`config.mk`:
```
export PLATFORM = ihp-sg13g2
export DESIGN_NAME = mult_arbiter
export DESIGN_NICKNAME = d
export VERILOG_FILES = /design/src/rtl/mult_arbiter.sv
export SDC_FILE = /design/constraint.sdc
export NUM_CORES = 1
export LEC_CHECK = 0
export BUFFER_PORTS_ARGS = -buffer_cell sg13g2_buf_2
export CAP_MARGIN = 15
export CORE_MARGIN = 20
export CORE_UTILIZATION = 50
export DETAILED_ROUTE_END_ITERATION = 12
export PLACE_DENSITY = 0.82
export SETUP_SLACK_MARGIN = 0.4
export SYNTH_ARGS = -nofsm -noshare
export SYNTH_HDL_FRONTEND = slang
export SYNTH_SLANG_ARGS = --single-unit
```
`constraint.sdc`:
```
create_clock -name clk -period 2.63 [get_ports clk]
set_clock_uncertainty 0.2 [all_clocks]
set_input_delay 0.263 -clock clk [delete_from_list [all_inputs] [get_ports clk]]
set_output_delay 0.263 -clock clk [all_outputs]
set_load 0.03 [all_outputs]
```
`src/rtl/mult_arbiter.sv`:
```
// mult_arbiter: two-port valid/ready arbiter and multicycle sequencer for a
// shared combinational multiplier. Operands are held on mul_rs/mul_rd for LAT
// cycles, the truncated product is captured into res_q and held until the
// owning requester accepts it.
// Optional feature: define MULT_ARB_RR_EN for round-robin arbitration;
// otherwise requester 0 has fixed priority.
module mult_arbiter #(
    parameter int unsigned WIDTH = 16,
    parameter int unsigned LAT   = 2
) (
    input  logic             clk,
    input  logic             rst,
    input  logic             req0_valid,
    input  logic [WIDTH-1:0] req0_rs,
    input  logic [WIDTH-1:0] req0_rd,
    output logic             req0_ready,
    input  logic             req1_valid,
    input  logic [WIDTH-1:0] req1_rs,
    input  logic [WIDTH-1:0] req1_rd,
    output logic             req1_ready,
    output logic             res0_valid,
    input  logic             res0_ready,
    output logic             res1_valid,
    input  logic             res1_ready,
    output logic [WIDTH-1:0] res_q,
    output logic [WIDTH-1:0] mul_rs,
    output logic [WIDTH-1:0] mul_rd,
    input  logic [WIDTH-1:0] mul_q,
    output logic             busy
);

    // LAT is limited to 1..15, so LAT-1 fits in four bits
    localparam int unsigned CNT_W = 4;

    typedef enum logic [1:0] {
        IDLE = 2'd0,
        CALC = 2'd1,
        DONE = 2'd2
    } state_e;

    state_e             state_q, state_d;
    logic [CNT_W-1:0]   cnt_q, cnt_d;
    logic               owner_q, owner_d;
    logic [WIDTH-1:0]   mul_rs_q, mul_rs_d;
    logic [WIDTH-1:0]   mul_rd_q, mul_rd_d;
    logic [WIDTH-1:0]   res_val_q, res_val_d;
    logic               res0_valid_q, res0_valid_d;
    logic               res1_valid_q, res1_valid_d;
    logic               busy_q, busy_d;
    logic               grant0, grant1;

`ifdef MULT_ARB_RR_EN
    // last_q remembers the most recently accepted requester (1 after reset)
    logic               last_q, last_d;

    // Round-robin grant: on contention the requester not granted last wins
    always_comb begin
        grant0 = req0_valid && (!req1_valid || last_q);
        grant1 = req1_valid && (!req0_valid || !last_q);
    end
`else
    // Fixed-priority grant: requester 0 always wins contention
    always_comb begin
        grant0 = req0_valid;
        grant1 = req1_valid && !req0_valid;
    end
`endif

    // Next-state, datapath next values and combinational ready
    always_comb begin
        state_d    = state_q;
        cnt_d      = cnt_q;
        owner_d    = owner_q;
        mul_rs_d   = mul_rs_q;
        mul_rd_d   = mul_rd_q;
        res_val_d  = res_val_q;
        req0_ready = 1'b0;
        req1_ready = 1'b0;
`ifdef MULT_ARB_RR_EN
        last_d     = last_q;
`endif
        case (state_q)
            IDLE: begin
                req0_ready = grant0 && !rst;
                req1_ready = grant1 && !rst;
                if (grant0 || grant1) begin
                    owner_d  = grant1;
                    mul_rs_d = grant1 ? req1_rs : req0_rs;
                    mul_rd_d = grant1 ? req1_rd : req0_rd;
                    cnt_d    = CNT_W'(LAT - 1);
                    state_d  = CALC;
`ifdef MULT_ARB_RR_EN
                    last_d   = grant1;
`endif
                end
            end
            CALC: begin
                if (cnt_q == '0) begin
                    res_val_d = mul_q;
                    state_d   = DONE;
                end else begin
                    cnt_d = cnt_q - CNT_W'(1);
                end
            end
            DONE: begin
                if (owner_q ? res1_ready : res0_ready) begin
                    state_d = IDLE;
                end
            end
            default: begin
                state_d = IDLE;
            end
        endcase
        res0_valid_d = (state_d == DONE) && !owner_d;
        res1_valid_d = (state_d == DONE) && owner_d;
        busy_d       = (state_d != IDLE);
    end

    // State and datapath registers with synchronous reset
    always_ff @(posedge clk) begin
        if (rst) begin
            state_q      <= IDLE;
            cnt_q        <= '0;
            owner_q      <= 1'b0;
            mul_rs_q     <= '0;
            mul_rd_q     <= '0;
            res_val_q    <= '0;
            res0_valid_q <= 1'b0;
            res1_valid_q <= 1'b0;
            busy_q       <= 1'b0;
`ifdef MULT_ARB_RR_EN
            last_q       <= 1'b1;
`endif
        end else begin
            state_q      <= state_d;
            cnt_q        <= cnt_d;
            owner_q      <= owner_d;
            mul_rs_q     <= mul_rs_d;
            mul_rd_q     <= mul_rd_d;
            res_val_q    <= res_val_d;
            res0_valid_q <= res0_valid_d;
            res1_valid_q <= res1_valid_d;
            busy_q       <= busy_d;
`ifdef MULT_ARB_RR_EN
            last_q       <= last_d;
`endif
        end
    end

    assign res_q      = res_val_q;
    assign mul_rs     = mul_rs_q;
    assign mul_rd     = mul_rd_q;
    assign res0_valid = res0_valid_q;
    assign res1_valid = res1_valid_q;
    assign busy       = busy_q;

endmodule
```
==> key figures, run 1 <==
Clock tree
  • Clk Latency, worst-skew pair: 0.33 ns
  • Clock sink total: 58
  • Clk slew on worst S/H paths: 0.03 ns
  • Post-CTS sizing: 0
  • Clock Tree Root: buf_4
  • Post-CTS Setup Inserts: 0
  • CTS max path bufs: 2
  • H-tree depth: 4
  • CTS tree: built
  • Inserted Clock Buffers: 17

Placement
  • Number of buffers added on ports: approximately 140
  • Routability congestion estimate: about 0.54
  • Pre-CTS setup slack: about 0.96 ns
  • Detailed Place HPWL: 10700 microns

STA
  • # setup viols final: 0
  • Max-slew violation count: 0
  • Final Hold Vio Count: 0
  • Fin Setup TNS: 0 ns
  • Fin crit share: about three quarters
  • Max-fanout violation count: 1
  • RSZ-0062 raised after global routing: false
  • Worst Tran Pin Value: 0.241 ns
  • Fin crit period: just under 2 ns
  • Crit path setup slack, layout: 0.700 ns
  • Fmax: slightly above 500 MHz
  • Slew HR: between 90 and 100%

Pwr
  • Leak: approximately 180 nW
  • P per Cell Area: roughly 300 nW/um^2
  • VDD IR-drop max: 4.26 mV

Floorplan
  • Full die area: 20200 sq um
  • Rows: 26
  • Initial core utilization: a little over half
  • Tap Cells: 0
  • Die Y: roughly 140 microns
  • Boundary Pins: 139
  • Core footprint: approximately 10000 sq um
  • Die Wd: roughly 140 microns

Drt
  • Vias/cell: around 5.4
  • Detailed Routing Iterations Pass 1: 5
  • Vias: between 3000 and 4000
  • DRT iter0 DRCs: between 200 and 250
  • WL/cell: 26.4 microns
  • Drt total wl: 16000 microns
  • DRC Markers: 0
  • Detail Route Antenna Nets: 0

Synthesis
  • Seq cells post-synth: 58
  • Sequential area share after synthesis: around 55%
  • Top-count cell post-synth: dfrbpq_1
  • Cell Area, Synth: approximately 5200 sq um
  • Synth area leaders: dfrbpq_1 55%, a221oi_1 9.2%, a21oi_1 7.7%
  • Most instantiated cells after synthesis: 58 x dfrbpq_1, 54 x nand2_1, 44 x a21oi_1
  • Synth Warn #: 1
  • Primary FF master, synth: dfrbpq_1
  • Top cell type's share of synthesized area: between 50% and 60%
  • Synth cell types: 27
  • Synth area leader: dfrbpq_1
  • Mapped Cells: between 200 and 300
  • Avg Inst Size Synth: about 17 sq um

Outcome
  • Violated checks: max-fanout violations
  • Outcome: finished, violations left

GRT
  • First-pass GRT wire length: about 24000 microns
  • Grt ovf: 0
  • GRT Util Overall: between 10% and 20%
  • Antenna violations before repair: 0
  • Vias in the first global route: 3259
  • Largest net degree at the start of global routing: 17

Critical path
  • Crit start category: register
  • Crit path capture type: register
  • Critical-path maximum fanout: 8
  • Worst path required time: roughly 2.6 ns
  • WP data arrival: roughly 1.9 ns
  • Worst reg-to-reg setup slack: about 0.70 ns
  • Critical path type: register to register

Finish
  • Nets@finish: between 600 and 700
  • Final Core Density: between 80% and 90%
  • Layout cell share with drive strength beyond 1: just over 30%
  • Layout area overhead: 63.4%
  • Antenna diode count: 0

Worst hold path
  • Hold crit path type: input port to register

Flow run
  • Max_cap viols: 0
-- layout make-up --
| type | instances | area, sq um |
|---|---|---|
| clock inverter | 6 | 32.7 |
| sequential | 58 | 2840 |
| fill | 335 | 1490 |
| clock buffer | 17 | 392 |
| multi-input combinational | 181 | 1840 |
| tie | 58 | 421 |
| timing repair buffer | 250 | 2780 |
| inverter | 36 | 198 |
-- power breakdown --
part           switching, mW  total [mW]  internal, mW
sequential            0.0354        1.35          1.31
combinational          0.279       0.531         0.252
clock                  0.268       0.732         0.464
-- sequential cells by signal, indices dropped and copies added, names as in the netlist --
signal and cells:
mul_rs 16, res1_valid 1, busy 1, mul_rd 16, owner_q 1, cnt_q 4
state_q 2, res0_valid 1, res_q 16
-- per-layer routing --
layer	routed length, microns	GRT usage (%)	up-vias
Metal1	-	-	1623
Metal2	8760	30.9	1527
Metal3	6530	14.7	138
Metal4	713	0.446	0
Metal5	0	0	-
-- logic make-up after synthesis --
family	synth area share, %
buffers and inverters	9.96
multiplexers	0.348
other	0.139
AND/OR/NAND/NOR	14.4
AO/OA/AOI/OAI	20.6
flip-flops	54.5
-- critical path, stage by stage (launching register included) --
cell	delay, ns
dfrbpq_1	0.23
nor2_2	0.09
nand2_2	0.07
buf_1	0.16
buf_1	0.20
buf_1	0.20
a21oi_1	0.08
a221oi_1	0.18
dlygate4sd3_1	0.41
-- placed cells by master, fill, tap and decap left out, drive strengths merged --
cell         netlist  layout
buf               23     188
dlygate4sd3        0      79
nand2             66      66
dfrbpq            58      58
tiehi              1      58
a21oi             55      55
inv               36      42
a221oi            33      33
nor2b              6       6
and2               5       5
o21ai              4       4
nor4               4       4
nor2               3       3
nand3b             1       1
or2                1       1
nand2b             1       1
mux2               1       1
or3                1       1
-- worst paths after layout --
| check | endpoint | depth (start not counted) | from |
|---|---|---|---|
| min reg2reg | res_q[10] | 2 | res_q[10] |
| max | mul_rs[14] | 8 | state_q[0] |
| max reg2reg | mul_rs[14] | 8 | state_q[0] |
| min | mul_rs[1] | 3 | req0_rs[1] |
-- repair_timing --
item | 4_1_cts | 5_1_grt
hold buffers | 79 | 0
endpoints found under the setup margin | 0 | 0
hold endpoints to repair | 48 | 0
-- per-stage QoR --
stage	area, sq um	hold WS [ns]	instances	power, mW
final	8510	0.0105	606	2.61
after global routing	8510	0.0108	606	2.70
after CTS	8510	0.0224	606	2.59
after detailed placement	6790	0.0926	504	1.75
after global placement	6790	0.0852	504	1.74
after floorplan	5620	0.0883	356	1.61
Note: power is estimated with default switching activity, not from simulation.
==> run 2, diff against run 1 <==
--- a/config.mk
+++ b/config.mk
@@ -8,9 +8,9 @@
 export BUFFER_PORTS_ARGS = -buffer_cell sg13g2_buf_2
 export CAP_MARGIN = 15
 export CORE_MARGIN = 20
-export CORE_UTILIZATION = 50
+export CORE_UTILIZATION = 49
 export DETAILED_ROUTE_END_ITERATION = 12
-export PLACE_DENSITY = 0.82
+export PLACE_DENSITY = 0.8
 export SETUP_SLACK_MARGIN = 0.4
 export SYNTH_ARGS = -nofsm -noshare
 export SYNTH_HDL_FRONTEND = slang
==> constraint.sdc (replaced) <==
create_clock -name clk -period 2 [get_ports clk]
set_clock_uncertainty 0.2 [all_clocks]
set_input_delay 0.2 -clock clk [delete_from_list [all_inputs] [get_ports clk]]
set_output_delay 0.2 -clock clk [all_outputs]
set_load 0.03 [all_outputs]
==> run 2 against run 1 <==
  * The flow still finishes with violations (max-fanout violations)
  * Via count up 3.3%
  * Register-to-register slack worse by 0.20 ns
  * Core utilization up 1.6 points
  * Final area up 2.8%
  * Hold slack better by 0.016 ns
  * Die area up 1.5%
  * Largest power group unchanged
==> key figures, run 2 (synthesis gave the netlist of run 1 again) <==
Outcome
  • Outcome: finished, violations left (unchanged)
  • Violated checks: max-fanout violations (unchanged)

Finish
  • Nets@finish: 707 (was 688)
  • Commonest non-fill, non-tap cells in the layout: 139 x buf_2, 88 x dlygate4sd3_1, 58 x dfrbpq_1, 58 x tiehi, 54 x nand2_1 (was 139 x buf_2, 79 x dlygate4sd3_1, 58 x dfrbpq_1, 58 x tiehi, 54 x nand2_1)
  • Antenna diode count: 0 (unchanged)
  • Layout cell share with drive strength beyond 1: 29.8% (was 30.2%)
  • Fill count: 307 (was 335)
  • Commonest non-fill, non-tap cell in the layout: buf_2 (unchanged)
  • Layout area overhead: 67.9% (was 63.4%)

STA
  • Fmax: roughly 640 MHz
  • Fin Setup TNS: 0 ns (unchanged)
  • # setup viols final: 0 (unchanged)
  • Max-fanout violation count: 1 (unchanged)
  • Max-slew violation count: 0 (unchanged)
  • Worst Tran Pin Value: 0.233 ns (was 0.241 ns)
  • Fin crit period: 1.57 ns
  • WHS: 0.0262 ns (was 0.0105 ns)
  • Fin crit share: 78.6%
  • RSZ-0062 raised after global routing: true (was false)
  • Crit path setup slack, layout: 0.427 ns (was 0.700 ns)
  • Slew HR: 90.7% (was 90.4%)
  • Final Hold Vio Count: 0 (unchanged)

Clock tree
  • H-tree depth: 4 (unchanged)
  • Clk slew on worst S/H paths: 0.03 ns (about the same)
  • Clk Latency, worst-skew pair: 0.32 ns (was 0.33 ns)
  • Inserted Clock Buffers: 17 (unchanged)
  • CTS max path bufs: 2 (unchanged)
  • CTS tree: built (unchanged)
  • Clock Tree Root: buf_4 (unchanged)
  • Clock sink total: 58 (unchanged)

Critical path
  • Worst path required time: 2.01 ns (was 2.64 ns)
  • WP data arrival: 1.58 ns (was 1.94 ns)
  • Crit start category: input port (was register)
  • Worst reg-to-reg setup slack: 0.50 ns (was 0.70 ns)
  • Crit Reg-Reg Endpoint: mul_rs[11] (was mul_rs[14])
  • WP buf/inv: 4 (unchanged)
  • Critical Path, Cell by Cell: dlygate4sd3_1, buf_2, nand2_1, dlygate4sd3_1, a221oi_1, dlygate4sd3_1 (was nor2_2, nand2_2, buf_1, buf_1, buf_1, a21oi_1, a221oi_1, dlygate4sd3_1)
  • Crit path capture type: register (unchanged)
  • Cell depth of the worst flop-to-flop path: 6 (was 8)
  • RR Startpoint: state_q[0] (unchanged)
  • CP max stage delay: 0.40 ns (was 0.41 ns)
  • Critical path type: input port to register (was register to register)
  • Critical-path maximum fanout: 1 (was 8)
  • Top delay family on crit path: buffers and inverters (unchanged)
  • CP Depth: 6 (was 8)
  • Most Frequent Cell on Critical Path: dlygate4sd3_1 (was buf_1)
  • CP max-delay cell: dlygate4sd3_1 (unchanged)

Floorplan
  • Full die area: 20500 sq um (was 20200 sq um)
  • Tap Cells: 0 (unchanged)
  • Rows: 26 (unchanged)
  • Core footprint: 10100 sq um (was 10000 sq um)
  • Die Y: 143 microns (was 142 microns)
  • Initial core utilization: 51.6% (was 52.1%)
  • Die Wd: 143 microns (was 142 microns)
  • Boundary Pins: 139 (unchanged)

Placement
  • Routability congestion estimate: 0.541 (was 0.539)
  • Pre-CTS setup slack: 0.454 ns (was 0.961 ns)
  • Number of buffers added on ports: 138 (unchanged)
  • Detailed Place HPWL: 10500 microns (was 10700 microns)

GRT
  • Grt ovf: 0 (unchanged)
  • Vias in the first global route: 3466 (was 3259)
  • GRT Util Overall: 11.4% (was 11.0%)
  • Antenna violations before repair: 0 (unchanged)
  • Largest net degree at the start of global routing: 17 (unchanged)
  • First-pass GRT wire length: 25000 microns (was 23800 microns)

Drt
  • Vias/cell: 5.44 (was 5.43)
  • Detailed Routing Iterations Pass 1: 5 (unchanged)
  • DRT iter0 DRCs: 273 (was 229)
  • DRC Markers: 0 (unchanged)
  • Vias: 3398 (was 3288)
  • Drt total wl: 16900 microns (was 16000 microns)
  • WL/cell: 27.0 microns (was 26.4 microns)
  • Detail Route Antenna Nets: 0 (unchanged)

Worst hold path
  • Hold EP: state_q[1] (was mul_rs[1])
  • HP Start: res1_ready (was req0_rs[1])
  • Hold crit path type: input port to register (unchanged)
  • Cell depth of the worst hold path: 4 (was 3)

Pwr
  • Total power: 3.42 mW (was 2.61 mW)
  • Leak: 177 nW (about the same)
  • P per Cell Area: 391 nW/um^2 (was 307 nW/um^2)
  • VDD IR-drop max: 4.71 mV (was 4.26 mV)

Flow run
  • Max_cap viols: 0 (unchanged)
run 2: per-layer routing:
layer / track usage [%] / wire (microns) / share of wire (%) / up-vias
Metal1: - / - / - / 1661
Metal2: 29.8 / 8560 / 51 / 1514
Metal3: 15.4 / 6650 / 39 / 221
Metal4: 2.45 / 1640 / 9.7 / 2
Metal5: 0 / 22 / 0.13 / -
run 2: timing repair:
item	in CTS	in global routing
gates resized for setup	0	5
hold buffers	87	1
endpoints found under the hold margin	51	1
setup buffers	0	10
endpoints found under the setup margin	0	10
run 2: worst min-delay path, delay by kind of cell:
kind / cells / cell delay [ns]
compound gates: 1 / 0.07
buf+inv: 1 / 0.05
mux: 1 / 0.09
simple gates: 1 / 0.10
run 2: report_power, final:
part	switching, mW	total [mW]	internal (mW)
Sequential	0.0467	1.77	1.73
Combinational	0.372	0.688	0.316
Clock	0.350	0.960	0.610
Total	0.769	3.42	2.65
run 2: final cells by class:
| type | instances | area (sq um) | share of cell area [%] |
|---|---|---|---|
| clock buffer | 17 | 392 | 4.48 |
| sequential | 58 | 2840 | 32.5 |
| timing repair buffer | 269 | 3020 | 34.5 |
| multi-input combinational | 181 | 1850 | 21.1 |
| clock inverter | 6 | 32.7 | 0.373 |
| inverter | 36 | 198 | 2.26 |
| tie | 58 | 421 | 4.81 |
run 2: through the flow:
stage / util (%) / area [sq um] / std cells
after detailed placement: 67.3 / 6790 / 504
after global routing: 86.6 / 8750 / 625
after global placement: 67.3 / 6790 / 504
after CTS: 85.6 / 8640 / 614
after floorplan: - / 5620 / 356
final: 86.6 / 8750 / 625
run 2: how the worst max path moves through the flow:
| stage | startpoint | slack [ns] | to |
|---|---|---|---|
| after CTS | req1_valid | 0.44 | mul_rd[8] |
| after detailed placement | req1_valid | 0.45 | mul_rd[8] |
| final | req1_rs[10] | 0.43 | mul_rs[10] |
| after global routing | state_q[0] | 0.40 | mul_rs[2] |
| after floorplan | req1_valid | 0.64 | req1_ready |
| after global placement | req1_valid | 0.50 | mul_rd[7] |
